### src/rtl/data_mem_arbiter.sv
// data_mem_arbiter: round-robin arbiter sharing one synchronous single-port data RAM between N_CORES cores.
module data_mem_arbiter #(
  parameter int N_CORES = 4,
  parameter int MEM_AW  = 10
) (
  input  logic                  clock,
  input  logic                  async_reset,
  input  logic [N_CORES-1:0]    req_valid,
  input  logic [N_CORES-1:0]    req_write,
  input  logic [32*N_CORES-1:0] req_addr,
  input  logic [32*N_CORES-1:0] req_wdata,
  input  logic [4*N_CORES-1:0]  req_be,
  output logic [N_CORES-1:0]    stall,
  output logic [N_CORES-1:0]    ack,
  output logic [31:0]           rdata,
  output logic                  mem_en,
  output logic                  mem_we,
  output logic [MEM_AW-1:0]     mem_addr,
  output logic [31:0]           mem_wdata,
  output logic [3:0]            mem_be,
  input  logic [31:0]           mem_rdata
);
  localparam int GW = $clog2(N_CORES);
  typedef enum logic [1:0] {IDLE, ACCESS, READ_WAIT, DONE} state_t;
  state_t              r_state;
  logic [GW-1:0]       r_g, r_last, w_win, w_idx;
  logic                w_found;
  logic                w_unused;
  logic [N_CORES-1:0]  r_ack;
  logic [31:0]         r_rdata, r_mem_wdata;
  logic                r_mem_en, r_mem_we;
  logic [MEM_AW-1:0]   r_mem_addr;
  logic [3:0]          r_mem_be;
  logic [MEM_AW-1:0]   w_addr  [N_CORES];
  logic [31:0]         w_wdata [N_CORES];
  logic [3:0]          w_be    [N_CORES];
  // byte offset and bits above the RAM window are deliberately dropped
  for (genvar i = 0; i < N_CORES; i++) begin : g_unpack
    assign w_addr[i]  = req_addr[32*i+2 +: MEM_AW];
    assign w_wdata[i] = req_wdata[32*i +: 32];
    assign w_be[i]    = req_be[4*i +: 4];
  end
  assign w_unused = ^req_addr;
  always_comb begin
    w_found = 1'b0;
    w_win   = '0;
    w_idx   = '0;
    for (int o = 1; o <= N_CORES; o++) begin
      w_idx = GW'((int'(r_last) + o) % N_CORES);
      if (!w_found && req_valid[w_idx]) begin
        w_found = 1'b1;
        w_win   = w_idx;
      end
    end
  end
  always_ff @(posedge clock or negedge async_reset) begin
    if (!async_reset) begin
      r_state     <= IDLE;
      r_g         <= '0;
      r_last      <= GW'(N_CORES - 1);
      r_ack       <= '0;
      r_rdata     <= '0;
      r_mem_en    <= 1'b0;
      r_mem_we    <= 1'b0;
      r_mem_addr  <= '0;
      r_mem_wdata <= '0;
      r_mem_be    <= '0;
    end else begin
      case (r_state)
        IDLE: if (w_found) begin
          r_g         <= w_win;
          r_mem_en    <= 1'b1;
          r_mem_we    <= req_write[w_win];
          r_mem_addr  <= w_addr[w_win];
          r_mem_wdata <= w_wdata[w_win];
          r_mem_be    <= w_be[w_win];
          r_state     <= ACCESS;
        end
        ACCESS: begin
          r_mem_en <= 1'b0;
          r_mem_we <= 1'b0;
          if (r_mem_we) r_ack[r_g] <= 1'b1;
          r_state  <= r_mem_we ? DONE : READ_WAIT;
        end
        READ_WAIT: begin
          r_rdata    <= mem_rdata;
          r_ack[r_g] <= 1'b1;
          r_state    <= DONE;
        end
        default: begin
          r_ack   <= '0;
          r_last  <= r_g;
          r_state <= IDLE;
        end
      endcase
    end
  end
  assign stall     = req_valid & ~r_ack;
  assign ack       = r_ack;
  assign rdata     = r_rdata;
  assign mem_en    = r_mem_en;
  assign mem_we    = r_mem_we;
  assign mem_addr  = r_mem_addr;
  assign mem_wdata = r_mem_wdata;
  assign mem_be    = r_mem_be;
endmodule

### config.mk
export PLATFORM = ihp-sg13g2
export DESIGN_NAME = data_mem_arbiter
export DESIGN_NICKNAME = d
export VERILOG_FILES = /design/src/rtl/data_mem_arbiter.sv
export SDC_FILE = /design/constraint.sdc
export NUM_CORES = 1
export LEC_CHECK = 0
export BUFFER_PORTS_ARGS = -buffer_cell sg13g2_buf_2
export CORE_AREA = 30 30 145 234
export DETAILED_ROUTE_END_ITERATION = 8
export DIE_AREA = 0 0 175 264
export PLACE_DENSITY = 0.78
export SKIP_CTS_REPAIR_TIMING = 1
export SYNTH_ARGS = -nofsm -noshare
export SYNTH_HDL_FRONTEND = slang
export SYNTH_SLANG_ARGS = --single-unit
export TNS_END_PERCENT = 1
### constraint.sdc
create_clock -name clock -period 1.25 [get_ports clock]
set_input_delay 0.1875 -clock clock [delete_from_list [all_inputs] [get_ports clock]]
set_output_delay 0.1875 -clock clock [all_outputs]
set_load 0.02 [all_outputs]
==> results.sh, run 1 <==
export IMPL_status="complete, but fails checks"
export IMPL_violations="max-fanout violations, negative setup slack"
export IMPL_routedWlPerCell_um=34.7
export IMPL_rsz0062_at_grt="yes"
export IMPL_synthTopCellsByArea="dfrbpq_1 50%, mux2_1 14%, o21ai_1 6.6%"
export IMPL_synth_seq_cells=90
export IMPL_num_vias=4816
export IMPL_worst_pin_slew_ns=0.230
export IMPL_crit_type="reg2reg"
export IMPL_timing_fmax_mhz=780
export IMPL_endpoint_kind="flop"
export IMPL_dieHeight_um=264
export IMPL_syn_area_per_cell_um2=19.1
export IMPL_period_minus_slack_ns=1.28
export IMPL_nFillCells=1224
export IMPL_synth_top_area_cell="dfrbpq_1"
export IMPL_tritoncts="done"
export IMPL_grt_first_pass_wirelength_um=40700
export IMPL_route_detailed_drc=0
export IMPL_slew_headroom_pct=90.8
export IMPL_grt_overflow=0
export IMPL_hpwlAfterDp_um=25700
export IMPL_syn_inst=463
export IMPL_hold_class="in2reg"
export IMPL_fanout_violations=1
export IMPL_die_area_um2=46200
export IMPL_tns_ns=-0.0880
export IMPL_cts_buffer_depth=2
export IMPL_cp_max_fo=8
export IMPL_start_util_pct=38.4
export IMPL_cts_inserted_buffers=17
export IMPL_syn_nets=777
export IMPL_synth_cell_types=23
export IMPL_viasPerCell=5.63
export IMPL_register_area_um2=4410
export IMPL_wl_metal2_um=15200
export IMPL_rows=53
export IMPL_final_cell_mix="344 x buf_2, 90 x dfrbpq_1, 67 x mux2_1"
export IMPL_dr_pass1_iters=4
export IMPL_finalNetCount=1166
export IMPL_htreeDepth=4
export IMPL_tap_cells=0
export IMPL_ir_drop_mv=14.9
export IMPL_instances_no_fill=856
export IMPL_io_pins=402
export IMPL_wl_metal4_um=706
export IMPL_place_gp_congestion=0.624
export IMPL_startpoint_type="flop"
export IMPL_clock_latency_ns=0.30
export IMPL_port_buffers=313
export IMPL_skew_ns=0.00604
export IMPL_utilization_pct=57.0
export IMPL_diodes=0
export IMPL_multi_input_area_um2=3730
export IMPL_cts_sinks=90
export IMPL_clk_pin_slew_ns=0.03
export IMPL_ant_nets=0
export IMPL_drive_above_1_share_pct=47.1
export IMPL_cp_data_required_time_ns=1.42
export IMPL_p_leak_nw=737
export IMPL_hold_slack_ns=0.0813
export IMPL_numPlacedInstances=832
export IMPL_postRouteWirelength_um=29700
export IMPL_p_per_area_nw_per_um2=1200
export IMPL_drv_cap=0
export IMPL_grtUsageTotal_pct=8.36
export IMPL_slew_viol_final=0
export IMPL_critical_path_arrival_ns=1.46
export IMPL_yosysWarningCount=1
export IMPL_area_growth_pct=48.3
export IMPL_drt_iter0_markers=246
export IMPL_hold_viol_final=0
export IMPL_synth_top_area_share_pct=49.9
export IMPL_synth_area_um2=8830
export IMPL_finalCritPeriodShare_pct=103
export IMPL_die_width_um=175
export IMPL_core_area_um2=23000
export IMPL_finalSetupViolCount=9
export IMPL_ys_seq_area_share_pct=49.9
export IMPL_dr_wl_metal3_um=13700
export IMPL_layout_commonest_cell="buf_2"
export IMPL_root_buffer="buf_8"
export IMPL_worst_slack_ns=-0.0314
export IMPL_grt_pass1_vias=4965
export IMPL_grt_max_degree=17
export IMPL_antenna_found_initial=0
==> through the flow <==
step,setup WS (ns),instance area (µm²),power [W]
after floorplan,0.0823,8830,0.0102
after global placement,-0.262,12200,0.0127
after detailed placement,-0.296,12200,0.0128
after CTS,-0.197,12900,0.0156
after global routing,-0.115,13100,0.0165
final,-0.0314,13100,0.0157
==> routing by layer <==
| metal | part of all wire [%] | track usage [%] | vias up |
|---|---|---|---|
| Metal1 | - | - | 2535 |
| Metal2 | 51 | 20.6 | 2187 |
| Metal3 | 46 | 13.6 | 94 |
| Metal4 | 2.4 | 0.0965 | 0 |
| Metal5 | 0 | 0 | - |
==> critical path: stages, from the launching register on <==
cell and delay (ns):
dfrbpq_1 0.17, and2_1 0.08, nand2b_1 0.08, a221oi_1 0.12, buf_2 0.14, buf_16 0.09, buf_8 0.08, buf_2 0.08
mux2_1 0.16, a22oi_1 0.09, o21ai_1 0.06
==> logic make-up (layout without fill, tap and decap cells) <==
| logic type | after synthesis | count (layout) | share of synthesized area, % |
|---|---|---|---|
| buf+inv | 45 | 438 | 7.99 |
| compound gates | 160 | 160 | 18.1 |
| simple gates | 99 | 99 | 9.86 |
| xor+xnor | 1 | 1 | 0.164 |
| mux | 68 | 68 | 14.0 |
| flops | 90 | 90 | 49.9 |
==> layout make-up <==
| cell class | count | area share, % |
|---|---|---|
| Timing Repair Buffer | 410 | 31.7 |
| Clock inverter | 6 | 0.249 |
| Multi-Input combinational cell | 328 | 28.5 |
| Sequential cell | 90 | 33.7 |
| Inverter | 5 | 0.208 |
| Clock buffer | 17 | 5.72 |
==> worst paths after layout <==
kind                               start             to  slack [ns]  cells after the start
max in group asynchronous    async_reset         ack[2]        0.71                      3
max reg2reg                    r_last[0]    mem_addr[1]       -0.03                     10
min                        mem_rdata[25]      rdata[25]        0.08                      2
min in group asynchronous    async_reset  mem_wdata[11]        0.16                      1
min reg2reg                 mem_wdata[8]   mem_wdata[8]        0.31                      2
max                            r_last[0]    mem_addr[1]       -0.03                     10
==> cell usage after synthesis (all sizes together) <==
library cell,number
nor2b,43
a22oi,37
and2,2
mux2,68
buf,40
inv,5
or2,2
o21ai,64
nor2,16
a21o,2
a221oi,13
dfrbpq,90
nor3,3
nand2,5
nand2b,28
a21oi,44
xor2,1
==> where the power goes <==
group,switching [W],internal [W]
Combinational,0.00330,0.00327
Clock,0.000882,0.00193
Sequential,0.000478,0.00588
Total,0.00467,0.0111
==> sequential cells by signal (all words and copies together), names as in the netlist <==
| register | flops |
|---|---|
| mem_we | 1 |
| ack | 4 |
| rdata | 32 |
| mem_be | 4 |
| r_g | 2 |
| r_last | 2 |
| mem_en | 1 |
| mem_wdata | 32 |
| r_state | 2 |
| mem_addr | 10 |
(Power assumes the default switching activity.)
==> run 2: changes to the inputs <==
--- a/config.mk
+++ b/config.mk
@@ -5,11 +5,12 @@
 export SDC_FILE = /design/constraint.sdc
 export NUM_CORES = 1
 export LEC_CHECK = 0
+export ABC_AREA = 1
 export BUFFER_PORTS_ARGS = -buffer_cell sg13g2_buf_2
-export CORE_AREA = 30 30 145 234
+export CORE_AREA = 30 30 152 245
 export DETAILED_ROUTE_END_ITERATION = 8
-export DIE_AREA = 0 0 175 264
-export PLACE_DENSITY = 0.78
+export DIE_AREA = 0 0 182 275
+export PLACE_DENSITY = 0.77
 export SKIP_CTS_REPAIR_TIMING = 1
 export SYNTH_ARGS = -nofsm -noshare
 export SYNTH_HDL_FRONTEND = slang
==> results.sh, run 2 <==
export IMPL_rows=56
export IMPL_synth_top_area_share_pct=42.5
export IMPL_tritoncts="done"
export IMPL_syn_inst=769
export IMPL_finalCritPeriodShare_pct=119
export IMPL_area_growth_pct=45.6
export IMPL_period_minus_slack_ns=1.48
export IMPL_place_gp_congestion=0.599
export IMPL_synth_most_common_cell="nand2_1"
export IMPL_endpoint_kind="flop"
export IMPL_worst_pin_slew_ns=0.262
export IMPL_die_area_um2=50100
export IMPL_startpoint_type="flop"
export IMPL_rsz0062_at_grt="yes"
export IMPL_critical_path_arrival_ns=1.66
export IMPL_nFillCells=1428
export IMPL_drt_iter0_markers=386
export IMPL_yosysWarningCount=1
export IMPL_tap_cells=0
export IMPL_grt_max_degree=17
export IMPL_synth_comb_area_leader="simple AND/OR/NAND/NOR gates"
export IMPL_crit_type="reg2reg"
export IMPL_viasPerCell=5.18
export IMPL_skew_ns=0.00439
export IMPL_drive_above_1_share_pct=36.6
export IMPL_postRouteWirelength_um=33300
export IMPL_grt_overflow=0
export IMPL_hold_class="in2reg"
export IMPL_ant_nets=0
export IMPL_status="complete, but fails checks"
export IMPL_multi_input_area_um2=4650
export IMPL_hpwlAfterDp_um=28300
export IMPL_crit_path_start="r_last[0]"
export IMPL_min_from="mem_rdata[29]"
export IMPL_dieHeight_um=275
export IMPL_syn_nets=1083
export IMPL_slew_viol_final=0
export IMPL_synth_compound_area_share_pct=6.98
export IMPL_cp_max_fo=8
export IMPL_wl_metal2_um=17800
export IMPL_cts_inserted_buffers=17
export IMPL_finalNetCount=1495
export IMPL_num_vias=6180
export IMPL_dpl_cell_area_um2=13800
export IMPL_routedWlPerCell_um=27.9
export IMPL_dr_pass1_iters=5
export IMPL_grt_pass1_vias=6208
export IMPL_route_detailed_drc=0
export IMPL_clk_pin_slew_ns=0.03
export IMPL_core_area_um2=25700
export IMPL_layout_commonest_cell="buf_2"
export IMPL_synth_common_cells="247 x nand2_1, 114 x inv_1, 97 x nand3_1"
export IMPL_drv_cap=0
export IMPL_htreeDepth=4
export IMPL_worstReg2RegStart="r_last[0]"
export IMPL_register_area_um2=4410
export IMPL_dr_wl_metal3_um=14700
export IMPL_slew_headroom_pct=89.6
export IMPL_synthTopCellsByArea="dfrbpq_1 43%, nand2_1 17%, nand3_1 8.5%"
export IMPL_ys_flop_type="dfrbpq_1"
export IMPL_synth_seq_cells=90
export IMPL_cts_sinks=90
export IMPL_synth_area_mux_share_pct=5.60
export IMPL_io_pins=402
export IMPL_ys_seq_area_share_pct=42.5
export IMPL_wl_metal4_um=853
export IMPL_diodes=0
export IMPL_hold_viol_final=0
export IMPL_tns_ns=-9.27
export IMPL_finalSetupViolCount=50
export IMPL_cp_data_required_time_ns=1.43
export IMPL_start_util_pct=40.3
export IMPL_fanout_violations=1
export IMPL_synthSimpleGateAreaFrac_pct=31.4
export IMPL_die_width_um=182
export IMPL_grt_first_pass_wirelength_um=46700
export IMPL_antenna_found_initial=0
export IMPL_final_cell_mix="339 x buf_2, 231 x nand2_1, 120 x inv_1"
export IMPL_root_buffer="buf_8"
export IMPL_cts_buffer_depth=2
export IMPL_synth_cell_types=24
export IMPL_port_buffers=313
export IMPL_synth_area_um2=10400
export IMPL_syn_area_per_cell_um2=13.5
export IMPL_synthXorXnorAreaFrac_pct=0.280
export IMPL_grtUsageTotal_pct=8.53
export IMPL_fin_area_um2=15100
export IMPL_synth_top_area_cell="dfrbpq_1"
export IMPL_utilization_pct=58.7
export IMPL_clock_latency_ns=0.29
export IMPL_timing_fmax_mhz=674
export IMPL_violations="max-fanout violations, negative setup slack"
export IMPL_worst_slack_ns=-0.234
==> run 2: critical path, stage by stage, from the launching register on <==
cell      delay (ns)
dfrbpq_2        0.21
buf_8           0.10
nand2_2         0.03
nand2_2         0.06
nor2_2          0.08
nand2_2         0.07
nand2_2         0.04
nand3_1         0.13
nand2_2         0.08
buf_4           0.13
buf_8           0.09
buf_8           0.08
nand2b_1        0.06
nand3_1         0.05
nand2_1         0.05
nand2_1         0.04
nand2_1         0.05
==> run 2: final timing paths <==
check	end	cells past startpoint	slack, ns
max	mem_wdata[4]	16	-0.23
min	rdata[29]	2	0.08
max reg2reg	mem_wdata[4]	16	-0.23
min reg2reg	mem_be[1]	2	0.29
max in group asynchronous	rdata[31]	4	0.53
min in group asynchronous	mem_we	2	0.26
==> run 2: metal layers <==
| layer | vias up | global-route usage [%] | part of all wire (%) |
|---|---|---|---|
| Metal1 | 3300 | - | - |
| Metal2 | 2753 | 21.7 | 53 |
| Metal3 | 127 | 13.3 | 44 |
| Metal4 | 0 | 0.0962 | 2.6 |
| Metal5 | - | 0 | 0 |
==> run 2: area by class of cell <==
class	instances	share of cell area [%]
clock buffers	26	5.40
clock inverters	6	0.216
inverters	115	4.18
multi-input cells	517	30.8
flip-flops and latches	90	29.2
repair buffers	440	30.2
==> run 2: cell families after synthesis <==
kind of cell | after synthesis
AOI/OAI and AO/OA | 78
xor gates and xnor gates | 2
buffers and inverters | 162
DFF | 90
muxes | 32
and+or+nand+nor | 405
==> run 2: stage by stage <==
stage	cells	hold slack, ns	setup slack (ns)
2_1_floorplan	769	0.284	0.0276
3_3_place_gp	1151	0.283	-0.225
3_5_place_dp	1155	0.283	-0.546
4_1_cts	1187	0.0517	-0.561
5_1_grt	1194	0.0482	-0.377
6_report	1194	0.0849	-0.234
Power of run 2 is left out: the tool's default activity adds up to more than one toggle a clock period on the data nets, which glitch-free logic cannot reach.
==> run 3: changes to the inputs <==
--- a/config.mk
+++ b/config.mk
@@ -7,11 +7,14 @@
 export LEC_CHECK = 0
 export ABC_AREA = 1
 export BUFFER_PORTS_ARGS = -buffer_cell sg13g2_buf_2
-export CORE_AREA = 30 30 152 245
+export CELL_PAD_IN_SITES_DETAIL_PLACEMENT = 1
+export CELL_PAD_IN_SITES_GLOBAL_PLACEMENT = 1
+export CORE_AREA = 30 30 174 285
 export DETAILED_ROUTE_END_ITERATION = 8
-export DIE_AREA = 0 0 182 275
-export PLACE_DENSITY = 0.77
+export DIE_AREA = 0 0 204 315
+export PLACE_DENSITY_LB_ADDON = 0.1
 export SKIP_CTS_REPAIR_TIMING = 1
+export SLEW_MARGIN = 30
 export SYNTH_ARGS = -nofsm -noshare
 export SYNTH_HDL_FRONTEND = slang
 export SYNTH_SLANG_ARGS = --single-unit
==> results.sh, run 3 (synthesis results as in run 2) <==
export IMPL_finalNetCount=1503
export IMPL_grt_max_degree=17
export IMPL_cts_inserted_buffers=17
export IMPL_crit_type="reg2reg"
export IMPL_diodes=0
export IMPL_violations="max-fanout violations, negative setup slack"
export IMPL_layout_commonest_cell="buf_2"
export IMPL_grtUsageTotal_pct=7.50
export IMPL_cts_sinks=90
export IMPL_grtUsagemetal2_pct=17.6
export IMPL_cts_buffer_depth=2
export IMPL_root_buffer="buf_8"
export IMPL_slew_headroom_pct=85.5
export IMPL_num_vias=5999
export IMPL_finalSetupViolCount=50
export IMPL_drive_above_1_share_pct=36.9
export IMPL_die_area_um2=64300
export IMPL_status="complete, but fails checks"
export IMPL_crit_top_cell="nand2_2"
export IMPL_drt_iter0_markers=177
export IMPL_crit_path_start="r_last[0]"
export IMPL_route_detailed_drc=0
export IMPL_routedWlPerCell_um=30.3
export IMPL_io_pins=402
export IMPL_metal3_usage_pct=12.9
export IMPL_reg2reg_depth=15
export IMPL_hold_viol_final=0
export IMPL_start_util_pct=28.5
export IMPL_drv_cap=0
export IMPL_worst_pin_slew_ns=0.364
export IMPL_period_minus_slack_ns=1.49
export IMPL_busiest_layer="Metal2"
export IMPL_final_cell_mix="350 x buf_2, 242 x nand2_1, 119 x inv_1"
export IMPL_ant_nets=0
export IMPL_slew_viol_final=0
export IMPL_cp_slowest_cell="dfrbpq_2"
export IMPL_area_growth_pct=46.7
export IMPL_rows=67
export IMPL_timing_fmax_mhz=671
export IMPL_crit_path_max_incr_delay_ns=0.23
export IMPL_hold_slack_ns=0.0767
export IMPL_grt_first_pass_wirelength_um=51900
export IMPL_hpwlAfterDp_um=31800
export IMPL_viasPerCell=4.99
export IMPL_cp_data_required_time_ns=1.43
export IMPL_port_buffers=313
export IMPL_clk_pin_slew_ns=0.03
export IMPL_place_gp_congestion=0.596
export IMPL_fanout_violations=1
export IMPL_grt_overflow=0
export IMPL_startpoint_type="flop"
export IMPL_hold_class="in2reg"
export IMPL_skew_ns=0.00497
export IMPL_globalRoutemetal4Util_pct=0
export IMPL_grt_pass1_vias=6793
export IMPL_dieHeight_um=315
export IMPL_die_width_um=204
export IMPL_finalCritPeriodShare_pct=119
export IMPL_antenna_found_initial=0
export IMPL_rsz0062_at_grt="yes"
export IMPL_cp_cell_sequence="buf_8 > nand2_2 > nand2_2 > nor2_2 > nor2_2 > nand2_1 > nand3_1 > nand2_2 > buf_8 > buf_16 > buf_16 > buf_2 > o21ai_1 > nand2_1 > nand3_1"
export IMPL_postRouteWirelength_um=36400
export IMPL_r2r_setup_slack_ns=-0.24
export IMPL_worstReg2RegStart="r_last[0]"
export IMPL_worst_slack_ns=-0.240
export IMPL_r2r_end="mem_be[0]"
export IMPL_cp_max_fo=8
export IMPL_tritoncts="done"
export IMPL_critical_path_arrival_ns=1.67
export IMPL_tap_cells=0
export IMPL_dr_pass1_iters=4
export IMPL_clock_latency_ns=0.30
export IMPL_endpoint_kind="flop"
export IMPL_core_area_um2=36300
export IMPL_endpoint="mem_be[0]"
export IMPL_htreeDepth=4
-- run 3: layout make-up --
| type | instances | area, µm² |
|---|---|---|
| clock buffer | 26 | 815 |
| clock inverter | 6 | 32.7 |
| fill | 2754 | 21100 |
| inverter | 115 | 633 |
| multi-input combinational | 517 | 4610 |
| sequential | 90 | 4410 |
| timing repair buffer | 448 | 4710 |
-- run 3: per-stage QoR --
step / cell area, µm² / worst slack, ns / TNS (ns) / std cells / util, %
2_1_floorplan: 10400 / 0.0276 / 0 / 769 / -
3_3_place_gp: 14100 / -0.262 / -10.48 / 1164 / 38.9
3_5_place_dp: 14100 / -0.465 / -12.61 / 1165 / 38.9
4_1_cts: 15000 / -0.467 / -12.60 / 1197 / 41.3
5_1_grt: 15200 / -0.410 / -18.03 / 1202 / 41.9
6_report: 15200 / -0.240 / -9.89 / 1202 / 41.9
-- run 3: worst max-delay path: cells and delay by family (launching register included) --
family / cells / cell delay (ns)
flops: 1 / 0.23
simple gates: 9 / 0.57
buf+inv: 5 / 0.43
compound gates: 1 / 0.13
-- run 3: how the worst min path moves through the flow --
stage / from / end / slack, ns / cells after the start
floorplan: async_reset / ack[0] / 0.28 / 0
global placement: mem_addr[3] / mem_addr[3] / 0.28 / 2
detailed placement: mem_wdata[4] / mem_wdata[4] / 0.29 / 2
CTS: mem_rdata[28] / rdata[28] / 0.03 / 2
global route: mem_rdata[28] / rdata[28] / 0.03 / 2
finish: mem_rdata[12] / rdata[12] / 0.08 / 2
-- run 3: layer usage --
metal / wire length, µm / up-vias
Metal1: - / 3330
Metal2: 18700 / 2653
Metal3: 17600 / 16
Metal4: 97 / 0
Metal5: 0 / -
Power of run 3 is left out for the same reason.
